### src/rtl/clk_disp_pkg.sv
// Shared display constants and helpers for the board clock/display blocks.
// Seven-segment codes are {g,f,e,d,c,b,a}, active-high.
package clk_disp_pkg;

  localparam logic [6:0] SEG_BLANK = 7'h00;

  // Index n holds the segment code for decimal digit n.
  localparam logic [9:0][6:0] SEG_TABLE = {
    7'h6F, 7'h7F, 7'h07, 7'h7D, 7'h6D,
    7'h66, 7'h4F, 7'h5B, 7'h06, 7'h3F
  };

  localparam logic [5:0] SEC_MAX = 6'd59;
  localparam logic [5:0] MIN_MAX = 6'd59;
  localparam logic [4:0] HR_MAX  = 5'd23;

  typedef struct packed {
    logic [3:0] tens;
    logic [3:0] ones;
  } bcd2_t;

  // Binary 0..59 to two BCD digits; a compare chain keeps it divider-free.
  function automatic bcd2_t bin_to_bcd2(input logic [5:0] v);
    bcd2_t r;
    r.tens = 4'd0;
    if      (v >= 6'd50) r.tens = 4'd5;
    else if (v >= 6'd40) r.tens = 4'd4;
    else if (v >= 6'd30) r.tens = 4'd3;
    else if (v >= 6'd20) r.tens = 4'd2;
    else if (v >= 6'd10) r.tens = 4'd1;
    r.ones = 4'(v - 6'(r.tens) * 6'd10);
    return r;
  endfunction

endpackage

### src/rtl/seg7_decode.sv
// BCD digit to seven-segment code; codes above 9 and blank both show nothing.
module seg7_decode
  import clk_disp_pkg::*;
(
  input  logic [3:0] bcd,
  input  logic       blank,
  output logic [6:0] seg
);

  always_comb begin
    seg = SEG_BLANK;
    if (!blank && bcd <= 4'd9) seg = SEG_TABLE[bcd];
  end

endmodule

### src/rtl/hms_clock_mux.sv
// HH:MM:SS real-time clock kept in 24 h form, with button setting and a
// scanned seven-segment display (12 h or 24 h presentation).
module hms_clock_mux
  import clk_disp_pkg::*;
#(
  parameter int CLK_HZ     = 100_000_000,
  parameter int NUM_DIGITS = 6,
  parameter int SCAN_DIV   = 262144
) (
  input  logic                  clock,
  input  logic                  rst,
  input  logic                  run,
  input  logic                  inc_min,
  input  logic                  inc_hr,
  input  logic                  mode_12h,
  output logic [6:0]            disp,
  output logic [NUM_DIGITS-1:0] anode,
  output logic                  dp,
  output logic                  pm,
  output logic                  tick_1hz,
  output logic [5:0]            sec_o,
  output logic [5:0]            min_o,
  output logic [4:0]            hr_o
);

  localparam int TW  = (CLK_HZ > 1)     ? $clog2(CLK_HZ)     : 1;
  localparam int SW  = (SCAN_DIV > 1)   ? $clog2(SCAN_DIV)   : 1;
  localparam int IW  = (NUM_DIGITS > 1) ? $clog2(NUM_DIGITS) : 1;
  // A 4-digit display drops the seconds pair from the bottom of the list.
  localparam int OFS = 6 - NUM_DIGITS;

  logic [TW-1:0] tcnt, tcnt_n;
  logic [5:0]    sec, sec_n;
  logic [5:0]    mins, min_n;
  logic [4:0]    hr, hr_n;
  logic          carry;

  logic [SW-1:0] scnt;
  logic [IW-1:0] idx;
  logic          scan_wrap;

  // ---------------- timekeeping ----------------
  always_comb begin
    tcnt_n = tcnt;
    sec_n  = sec;
    min_n  = mins;
    hr_n   = hr;
    carry  = run && (tcnt == TW'(CLK_HZ - 1));

    if (run) tcnt_n = carry ? '0 : tcnt + 1'b1;

    if (carry) begin
      if (sec == SEC_MAX) begin
        sec_n = '0;
        if (mins == MIN_MAX) begin
          min_n = '0;
          hr_n  = (hr == HR_MAX) ? 5'd0 : hr + 5'd1;
        end else begin
          min_n = mins + 6'd1;
        end
      end else begin
        sec_n = sec + 6'd1;
      end
    end

    // Setting buttons win over the natural carry chain, which is dropped.
    if (inc_min) begin
      tcnt_n = '0;
      sec_n  = '0;
      min_n  = (mins == MIN_MAX) ? 6'd0 : mins + 6'd1;
      hr_n   = hr;
    end
    if (inc_hr) hr_n = (hr == HR_MAX) ? 5'd0 : hr + 5'd1;
  end

  always_ff @(posedge clock) begin
    if (!rst) begin
      tcnt     <= '0;
      sec      <= '0;
      mins     <= '0;
      hr       <= '0;
      tick_1hz <= 1'b0;
    end else begin
      tcnt     <= tcnt_n;
      sec      <= sec_n;
      mins     <= min_n;
      hr       <= hr_n;
      tick_1hz <= carry;
    end
  end

  assign sec_o = sec;
  assign min_o = mins;
  assign hr_o  = hr;

  // ---------------- display conversion ----------------
  logic [4:0]          hr_disp;
  bcd2_t               sec_b, min_b, hr_b;
  logic [5:0][3:0]     all_bcd;
  logic [5:0]          all_blank;
  logic [NUM_DIGITS-1:0][6:0] dig_seg;

  always_comb begin
    hr_disp = hr;
    if (mode_12h) begin
      if (hr == 5'd0)       hr_disp = 5'd12;
      else if (hr > 5'd12)  hr_disp = hr - 5'd12;
    end
  end

  assign sec_b = bin_to_bcd2(sec);
  assign min_b = bin_to_bcd2(mins);
  assign hr_b  = bin_to_bcd2({1'b0, hr_disp});

  assign all_bcd   = {hr_b.tens, hr_b.ones, min_b.tens, min_b.ones,
                      sec_b.tens, sec_b.ones};
  assign all_blank = {mode_12h && (hr_b.tens == 4'd0), 5'b0};

  for (genvar g = 0; g < NUM_DIGITS; g++) begin : g_dig
    seg7_decode u_seg (
      .bcd  (all_bcd[g+OFS]),
      .blank(all_blank[g+OFS]),
      .seg  (dig_seg[g])
    );
  end

  // ---------------- scan ----------------
  assign scan_wrap = (scnt == SW'(SCAN_DIV - 1));

  always_ff @(posedge clock) begin
    if (!rst) begin
      scnt  <= '0;
      idx   <= '0;
      disp  <= SEG_BLANK;
      anode <= '0;
      dp    <= 1'b0;
      pm    <= 1'b0;
    end else begin
      scnt <= scan_wrap ? '0 : scnt + 1'b1;
      if (scan_wrap) idx <= (idx == IW'(NUM_DIGITS - 1)) ? '0 : idx + 1'b1;
      disp  <= dig_seg[idx];
      anode <= NUM_DIGITS'(1) << idx;
      dp    <= ~sec[0];
      pm    <= (hr >= 5'd12);
    end
  end

endmodule
### config.mk
export PLATFORM = asap7
export DESIGN_NAME = hms_clock_mux
export DESIGN_NICKNAME = d
export VERILOG_FILES = /design/src/rtl/clk_disp_pkg.sv /design/src/rtl/seg7_decode.sv /design/src/rtl/hms_clock_mux.sv
export SDC_FILE = /design/constraint.sdc
export NUM_CORES = 1
export LEC_CHECK = 0
export BUFFER_PORTS_ARGS = -buffer_cell BUFx2_ASAP7_75t_R
export CAP_MARGIN = 20
export CORE_ASPECT_RATIO = 1.2
export CORE_MARGIN = 1
export CORE_UTILIZATION = 28
export CORNER = TC
export DETAILED_ROUTE_END_ITERATION = 10
export GPL_ROUTABILITY_DRIVEN = 0
export GPL_TIMING_DRIVEN = 0
export HOLD_SLACK_MARGIN = 3.0
export MAX_ROUTING_LAYER = M5
export PLACE_DENSITY = 0.57
export REMOVE_ABC_BUFFERS = 1
export SYNTH_ARGS = -nofsm -noshare
export SYNTH_HDL_FRONTEND = slang
export SYNTH_SLANG_ARGS = --single-unit
### constraint.sdc
# times in ps, capacitances in fF
create_clock -name clock -period 840 [get_ports clock]
set_input_delay 84 -clock clock [delete_from_list [all_inputs] [get_ports clock]]
set_output_delay 84 -clock clock [all_outputs]
set_load 10 [all_outputs]
==> results of run 1 <==
-- per-stage QoR --
step,setup slack [ps],std cells,hold WS (ps)
final,282,768,43.7
after global routing,262,768,39.9
after CTS,281,768,42.7
after detailed placement,288,752,53.5
after global placement,290,752,52.7
after floorplan,292,582,51.0
-- Yosys cell counts, types with 7 or more instances --
cell type	n	share of area
OR4x1	11	0.015
OR3x1	46	0.054
XOR2x2	14	0.030
AND2x2	36	0.042
OAI21x1	21	0.033
AO221x1	8	0.016
AOI21x1	7	0.011
OA211x2	12	0.019
AND4x1	10	0.014
NOR2x1	26	0.030
NAND2x1	41	0.048
XNOR2x2	20	0.043
AND3x1	72	0.084
OA21x2	24	0.033
OR2x2	19	0.022
AO32x1	12	0.019
DFFHQNx1	81	0.32
INVx1	56	0.033
BUFx2	40	0.039
OR5x1	8	0.012
AO21x1	34	0.040
-- power breakdown --
part           switching [mW]  leakage (nW)  internal, mW
sequential            0.00310          17.8         0.115
combinational          0.0153          56.0        0.0119
clock                  0.0427          3.03        0.0473
total                  0.0610          76.9         0.174
-- state kept, by name, summed over array words and instances, names as in the netlist, 3 cells and up --
register	cells
disp	7
min_o	6
sec_o	6
tcnt	27
idx	3
scnt	18
hr_o	5
anode	6
-- layer usage --
layer	up-vias	GRT usage	share of wire
M7	-	-	0
M6	0	-	0
M2	2802	0.118	0.42
M5	0	0.0106	0.016
M4	29	0.0183	0.077
M1	2184	-	-
M3	186	0.101	0.49
-- critical path, cell delays in order, from the launching register on --
cell      delay [ps]
DFFHQNx1          96
INVx1             57
OR3x1             37
OA211x2           35
OR3x1             36
FAx1             143
XNOR2x2           56
OR3x1             30
AO221x1           29
AO32x1            32
-- cells in the final DEF, fill, tap and decap left out, drive strengths merged, types with 2 or more instances in the layout --
master	n
AND2	36
AO22	3
AND3	72
INV	60
BUF	50
OA211	12
OAI21	21
OR3	46
NOR2	26
AO21	34
OA21	24
XNOR2	20
OR4	11
AO221	8
NOR3	3
AND5	3
AND4	10
OR5	8
OAI22	2
AO32	12
DFFHQN	81
FA	2
AOI21	7
OR2	19
XOR2	14
NAND2	41
MAJ	5
-- cell families (layout without fill, tap and decap cells) --
group,Yosys count,count (layout),share of synthesized area
buffers and inverters,97,110,0.0728
xor gates and xnor gates,34,34,0.0728
adders and majority gates,7,7,0.0142
DFF,81,81,0.315
AOI/OAI and AO/OA,128,128,0.190
and+or+nand+nor,276,276,0.335
-- worst max path at each step --
stage | slack [ps] | to | startpoint
3_5_place_dp | 288 | disp[0] | sec_o[4]
2_1_floorplan | 292 | disp[0] | sec_o[4]
4_1_cts | 281 | disp[0] | sec_o[4]
6_report | 282 | disp[0] | sec_o[4]
3_3_place_gp | 290 | disp[0] | sec_o[4]
5_1_grt | 262 | disp[0] | sec_o[4]
-- area by class of cell --
class / instances / area [µm²] / area share
multi-input cells: 445 / 45.8 / 0.567
flip-flops and latches: 81 / 23.6 / 0.293
well taps: 132 / 3.85 / 0.0477
repair buffers: 38 / 2.77 / 0.0343
inverters: 56 / 2.45 / 0.0303
clock buffers: 12 / 1.91 / 0.0237
clock inverters: 4 / 0.335 / 0.00415
==> reports/metrics.yaml, run 1 <==
timing:
  post-route-period-util: 0.664
  layout_min_cycle_time_ps: 558
  slew_headroom: 0.367
  setup_viol: 0
  fin_tns_setup_ps: 0
  hold_viol: 0
  skew_ps: 5.25
  rsz0062_at_grt: "false"
  fmaxAchievable_mhz: 1790
  maxSlewViolCount: 0
  worstMarginPinSlew_ps: 203
synthesis:
  synth_area_per_cell_um2: 0.120
  synthArstFlopShare: 0
  syn_area_um2: 74.9
  ys_ff_latch: 81
  ys.flop_type: "DFFHQNx1"
  seq_area_frac_synth: 0.315
  ys_warn_count: 1
  netlist_instances: 623
  synth.distinct_cells: 34
floorplan:
  dieArea_um2: 337
  dieWidth_um: 16.9
  ioPinCount: 39
  die_h_um: 19.9
  core_area_um2: 265
  initial_utilization: 0.283
  rows: 66
drt:
  viasPerCell: 6.77
  drt-pass1-iter-count: 7
  drt-m2-wl_um: 586
  antenna_left: 0
  wl_mm: 1.40
  vias: 5201
  dr_wl_m3_um: 685
  drc: 0
  avgRoutedWirePerCell_um: 1.83
  first_iter_violations: 145
  wl_m4_um: 108
clock_tree:
  hold_buffers: 0
  cts_tree: "done"
  ctsResizeCount: 0
  cts_buffers: 9
  cts.sinks: 81
  clockBufferDepth: 2
  post-cts-setup-buffer-count: 0
  cts_root_buf: "BUFx4"
  htree_levels: 3
  worstSkewPairLatency_ps: 67
  cts.reportedPaths.clkPinSlew_ps: 27
placed_design:
  port-buffer-count: 38
  placed_area_um2: 78.5
  place_hpwl_mm: 1.01
power_and_ir_drop:
  power_uw: 235
  peakVddDrop_uv: 960
  p_leak_nw: 76.9
  cellPowerDensity_nw_per_um2: 2910
setup_path:
  reg2reg_slack_ps: 282
  worstPathMaxFanout: 13
  r2r_cells: 9
  required_ps: 902
  critPathArrivalTime_ps: 620
  path_class: "flip-flop to flip-flop"
  reg2reg_from: "sec_o[4]"
  r2r_end: "disp[0]"
  crit_path_end_kind: "flip-flop"
  setup.worst_path.start_class: "flip-flop"
worst_hold_path:
  hold_path.class: "input pin to flip-flop"
  hp-start: "run"
  holdPathEnd: "tcnt[0]"
  whs_path_depth: 2
grt:
  grt_pass1_wl_mm: 2.24
  grt.total_usage: 0.0664
  gr-total-overflow: 0
  grt_start_max_net_pins: 37
  grt_pass1_vias: 4702
layout:
  finalNetCount: 639
  antenna_cells_inserted: 0
  utilization: 0.305
  fill_cells: 1277
  areaGrowthSynthToFinish_pct: 7.83
  drive_above_1_share: 0.296
  finalInstanceArea_um2: 80.7
status:
  status: "finished clean"
run:
  maxCapViolCount: 0
Note: power is estimated with default switching activity, not from simulation.
==> inputs of run 2 (changes only) <==
--- a/config.mk
+++ b/config.mk
@@ -16,7 +16,7 @@
 export GPL_TIMING_DRIVEN = 0
 export HOLD_SLACK_MARGIN = 3.0
 export MAX_ROUTING_LAYER = M5
-export PLACE_DENSITY = 0.57
+export PLACE_DENSITY = 0.59
 export REMOVE_ABC_BUFFERS = 1
 export SYNTH_ARGS = -nofsm -noshare
 export SYNTH_HDL_FRONTEND = slang
==> constraint.sdc (replaced) <==
# times in ps, capacitances in fF
create_clock -name clock -period 490 [get_ports clock]
set_input_delay 49 -clock clock [delete_from_list [all_inputs] [get_ports clock]]
set_output_delay 49 -clock clock [all_outputs]
set_load 10 [all_outputs]
==> run 2 against run 1 <==
  * Clock power up 72%
  * Sequential share of layout area decreased by 0.11 points
  * Maximum frequency up 18%
  * Largest power group unchanged
  * Highest routed layer unchanged
==> reports/metrics.yaml, run 2 (synthesis results as in run 1) <==
floorplan:
  die_h_um: 19.9
  core_area_um2: 265
  rows: 66
  dieArea_um2: 337
  initial_utilization: 0.283
  ioPinCount: 39
  dieWidth_um: 16.9
timing:
  setup_viol: 0
  post-route-period-util: 0.967
  fmaxAchievable_mhz: 2110
  fin_tns_setup_ps: 0
  skew_ps: 5.42
  layout_min_cycle_time_ps: 474
  setup_ws_ps: 16.2
  hold_viol: 0
  slew_headroom: 0.531
  rsz0062_at_grt: "false"
  maxSlewViolCount: 0
  worstMarginPinSlew_ps: 150
worst_hold_path:
  hold_path.class: "input pin to flip-flop"
  holdPathEnd: "tcnt[0]"
  hp-start: "run"
  whs_path_depth: 2
setup_path:
  r2r_end: "disp[3]"
  r2r_cells: 12
  critPathArrivalTime_ps: 534
  required_ps: 550
  reg2reg_slack_ps: 16
  crit_top_cell: "OR3x1"
  reg2reg_from: "min_o[2]"
  crit_path_end_kind: "flip-flop"
  crit_slowest_cell: "DFFHQNx2"
  max_stage_delay_ps: 92
  setup.worst_path.start_class: "flip-flop"
  path_cells: "NAND2x1, OR2x2, OA211x2, OA21x2, FAx1, AND3x1, AO32x1, OR3x1, OAI22x1, AND2x2, AO222x2, OR3x1"
  worstPathMaxFanout: 14
  path_class: "flip-flop to flip-flop"
clock_tree:
  htree_levels: 3
  cts.reportedPaths.clkPinSlew_ps: 27
  hold_buffers: 0
  cts.sinks: 81
  cts_root_buf: "BUFx4"
  worstSkewPairLatency_ps: 67
  cts_buffers: 9
  cts_tree: "done"
  clockBufferDepth: 2
drt:
  wl_mm: 1.39
  drc: 0
  antenna_left: 0
  avgRoutedWirePerCell_um: 1.80
  viasPerCell: 6.68
  vias: 5154
  first_iter_violations: 197
  drt-pass1-iter-count: 3
grt:
  grt.total_usage: 0.0665
  gr-total-overflow: 0
  grt_start_max_net_pins: 37
  grt_pass1_wl_mm: 2.26
  grt_pass1_vias: 4787
layout:
  final_cell_mix: "DFFHQNx1 (79), AND3x1 (72), INVx1 (56), OR3x1 (46), NAND2x1 (41)"
  antenna_cells_inserted: 0
  areaGrowthSynthToFinish_pct: 8.35
  finalInstanceArea_um2: 81.1
  finalNetCount: 643
  drive_above_1_share: 0.303
  largest_register: "tcnt"
  top_regs: "tcnt (27), scnt (18), disp (7)"
  fill_cells: 1249
  largest_reg_flops: 27
  layout_commonest_cell: "DFFHQNx1"
placed_design:
  place_hpwl_mm: 1.00
  port-buffer-count: 38
  dp_slack_ps: -63.4
  placed_area_um2: 78.5
status:
  status: "finished clean"
power_and_ir_drop:
  peakVddDrop_uv: 1810
  p_leak_nw: 77.9
  cellPowerDensity_nw_per_um2: 4980
run:
  maxCapViolCount: 0
run 2: changes by cell type in the layout (fill, tap and decap cells not counted), sizes merged:
cell,change
INV,-1
BUF,+5
run 2: per-stage QoR:
stage                     hold slack [ps]  cells  total power [mW]   util
after CTS                            9.52    772             0.407  0.307
after floorplan                      50.9    582             0.248      -
after global routing                 5.64    772             0.416  0.307
final                                11.3    772             0.404  0.307
after detailed placement             53.1    752             0.257  0.297
after global placement               52.6    752             0.257  0.297
run 2: per-layer routing:
| layer | global-route usage | routed length (µm) |
|---|---|---|
| M7 | - | 0 |
| M2 | 0.116 | 568 |
| M3 | 0.100 | 687 |
| M4 | 0.0210 | 106 |
| M6 | - | 0 |
| M5 | 0.0122 | 29 |
run 2: worst max-delay path: cells and delay by family (launching register included):
| kind | cells | cell delay [ps] |
|---|---|---|
| simple gates | 6 | 178 |
| compound gates | 5 | 161 |
| flops | 1 | 92 |
| fa+ha+maj | 1 | 34 |
run 2: area by class of cell:
cell class	instances	area, µm²	share of cell area
Clock buffer	13	1.97	0.0243
Tap cell	132	3.85	0.0474
Clock inverter	3	0.292	0.00359
Inverter	56	2.45	0.0302
Sequential cell	81	23.6	0.292
Timing Repair Buffer	42	3.12	0.0385
Multi-Input combinational cell	445	45.8	0.565
run 2: worst max path at each step:
stage	slack, ps	end	from
floorplan	-58	disp[0]	sec_o[4]
CTS	18	disp[3]	min_o[2]
global placement	-63	disp[0]	sec_o[4]
detailed placement	-63	disp[0]	sec_o[4]
global route	1	disp[3]	min_o[2]
finish	16	disp[3]	min_o[2]
run 2: report_power, final:
part,internal [mW],switching (mW)
combinational,0.0204,0.0259
sequential,0.197,0.00532
clock,0.0824,0.0729
run 2: what timing repair did:
action / CTS / global route
setup endpoints to repair: 7 / 0
gates resized for setup: 2 / 0
endpoints found under the hold margin: 0 / 0
setup buffers: 4 / 0
==> inputs of run 3 (changes only) <==
--- a/config.mk
+++ b/config.mk
@@ -9,14 +9,14 @@
 export CAP_MARGIN = 20
 export CORE_ASPECT_RATIO = 1.2
 export CORE_MARGIN = 1
-export CORE_UTILIZATION = 28
+export CORE_UTILIZATION = 46
 export CORNER = TC
 export DETAILED_ROUTE_END_ITERATION = 10
 export GPL_ROUTABILITY_DRIVEN = 0
 export GPL_TIMING_DRIVEN = 0
 export HOLD_SLACK_MARGIN = 3.0
 export MAX_ROUTING_LAYER = M5
-export PLACE_DENSITY = 0.59
+export PLACE_DENSITY = 0.8
 export REMOVE_ABC_BUFFERS = 1
 export SYNTH_ARGS = -nofsm -noshare
 export SYNTH_HDL_FRONTEND = slang
==> run 3 against run 2 <==
  * Combinational power about the same
  * First-iteration DRC count decreased by 21%
  * Die area decreased by 35%
  * Core utilization increased by 20 points
  * Sequential power about the same
  * Critical path depth decreased by 4
  * Global-route usage increased by 3.1 points
  * Sequential share of layout area increased by 0.32 points
  * Largest cell class unchanged
  * Largest power group unchanged
==> reports/metrics.yaml, run 3 (synthesis results as in run 1) <==
layout:
  drive_above_1_share: 0.302
  areaGrowthSynthToFinish_pct: 7.19
  regArea_um2: 23.6
  largest_register: "tcnt"
  antenna_cells_inserted: 0
  fill_cells: 832
  finalNonFillerCells: 741
  top_regs: "tcnt (27), scnt (18), disp (7)"
  multi_input_area_um2: 45.8
  layout_commonest_cell: "DFFHQNx1"
  largest_reg_flops: 27
  final_cell_mix: "DFFHQNx1 (79), AND3x1 (72), INVx1 (56), OR3x1 (46), NAND2x1 (41)"
  finalNetCount: 642
floorplan:
  core_area_um2: 160
  die_h_um: 16.0
  ioPinCount: 39
  dieWidth_um: 13.6
  initial_utilization: 0.468
  dieArea_um2: 218
  rows: 51
timing:
  skew_ps: 5.45
  hold_viol: 0
  maxSlewViolCount: 0
  fin_tns_setup_ps: 0
  worstMarginPinSlew_ps: 153
  post-route-period-util: 0.965
  rsz0062_at_grt: "false"
  slew_headroom: 0.521
  setup_ws_ps: 17.0
  layout_min_cycle_time_ps: 473
  whs_ps: 9.21
  fmaxAchievable_mhz: 2110
  setup_viol: 0
drt:
  first_iter_violations: 156
  antenna_left: 0
  vias: 5315
  drt-pass1-iter-count: 4
  drc: 0
  wl_mm: 1.32
  viasPerCell: 7.17
  avgRoutedWirePerCell_um: 1.78
clock_tree:
  hold_buffers: 0
  htree_levels: 3
  cts.reportedPaths.clkPinSlew_ps: 27
  cts_root_buf: "BUFx4"
  cts.sinks: 81
  cts_buffers: 9
  worstSkewPairLatency_ps: 66
  cts_tree: "done"
  clockBufferDepth: 2
power_and_ir_drop:
  peakVddDrop_uv: 1520
  p_leak_nw: 77.4
  power_uw: 396
  cellPowerDensity_nw_per_um2: 4930
grt:
  grt.total_usage: 0.0974
  use_m3: 0.162
  grt_pass1_vias: 5060
  use_m4: 0.0211
  grt.busiest_layer: "M3"
  grt_start_max_net_pins: 37
  grt_pass1_wl_mm: 2.20
  gr-total-overflow: 0
  m2_usage: 0.157
setup_path:
  max_stage_delay_ps: 71
  required_ps: 550
  crit_slowest_cell: "DFFHQNx1"
  crit_top_cell: "OR5x1"
  path_class: "flip-flop to flip-flop"
  critPathArrivalTime_ps: 533
  crit_path_end_kind: "flip-flop"
  path_cells: "OR5x1, OR5x1, OR5x1, OR4x1, OR3x1, OR2x2, AND3x1, AO21x1"
  worstPathMaxFanout: 8
  setup.worst_path.start_class: "flip-flop"
placed_design:
  port-buffer-count: 38
  dp_slack_ps: -55.0
  place_hpwl_um: 988
  place_inst: 722
status:
  status: "finished clean"
worst_hold_path:
  hold_path.class: "input pin to flip-flop"
run:
  maxCapViolCount: 0
## run 3: changes by cell type in the layout (fill, tap and decap cells not counted), sizes merged
cell,previous run,this run
INV,59,58
BUF,55,54
CKINVDC,0,1
## run 3: worst paths after layout
path,cells past startpoint,to,start,slack [ps]
setup reg to reg,8,idx[2],scnt[0],17
hold reg to reg,1,scnt[17],scnt[17],53
hold / removal,2,tcnt[0],run,9
setup / recovery,8,idx[2],scnt[0],17
## run 3: area by class of cell
| cell class | count | area share |
|---|---|---|
| multi-input cells | 445 | 0.571 |
| flip-flops and latches | 81 | 0.295 |
| repair buffers | 41 | 0.0378 |
| well taps | 102 | 0.0371 |
| inverters | 56 | 0.0305 |
| clock buffers | 13 | 0.0229 |
| clock inverters | 3 | 0.00636 |
## run 3: per-stage QoR
step | utilization | area (µm²)
6_report | 0.502 | 80.2
3_3_place_gp | 0.485 | 77.6
3_5_place_dp | 0.485 | 77.6
2_1_floorplan | - | 71.9
5_1_grt | 0.502 | 80.2
4_1_cts | 0.502 | 80.2
## run 3: routing by layer
layer | up-vias | part of all wire | wire length [µm]
M4 | 24 | 0.084 | 111
M3 | 223 | 0.54 | 712
M1 | 2190 | - | -
M6 | 0 | 0 | 0
M7 | - | 0 | 0
M2 | 2878 | 0.35 | 468
M5 | 0 | 0.021 | 28
## run 3: worst max-delay path, delay by kind of cell (launching register included)
family	cells	cell delay (ps)
AO/OA/AOI/OAI	1	22
flip-flops	1	71
AND/OR/NAND/NOR	7	370
## run 3: where the power goes
part / switching (mW) / internal (mW)
clock network: 0.0713 / 0.0761
logic: 0.0260 / 0.0204
registers: 0.00526 / 0.197
## run 3: timing repair
item,4_1_cts,5_1_grt
pin swaps,2,0
endpoints found under the setup margin,7,2
gates cloned,0,0
setup buffers,3,0
gates resized for setup,0,2
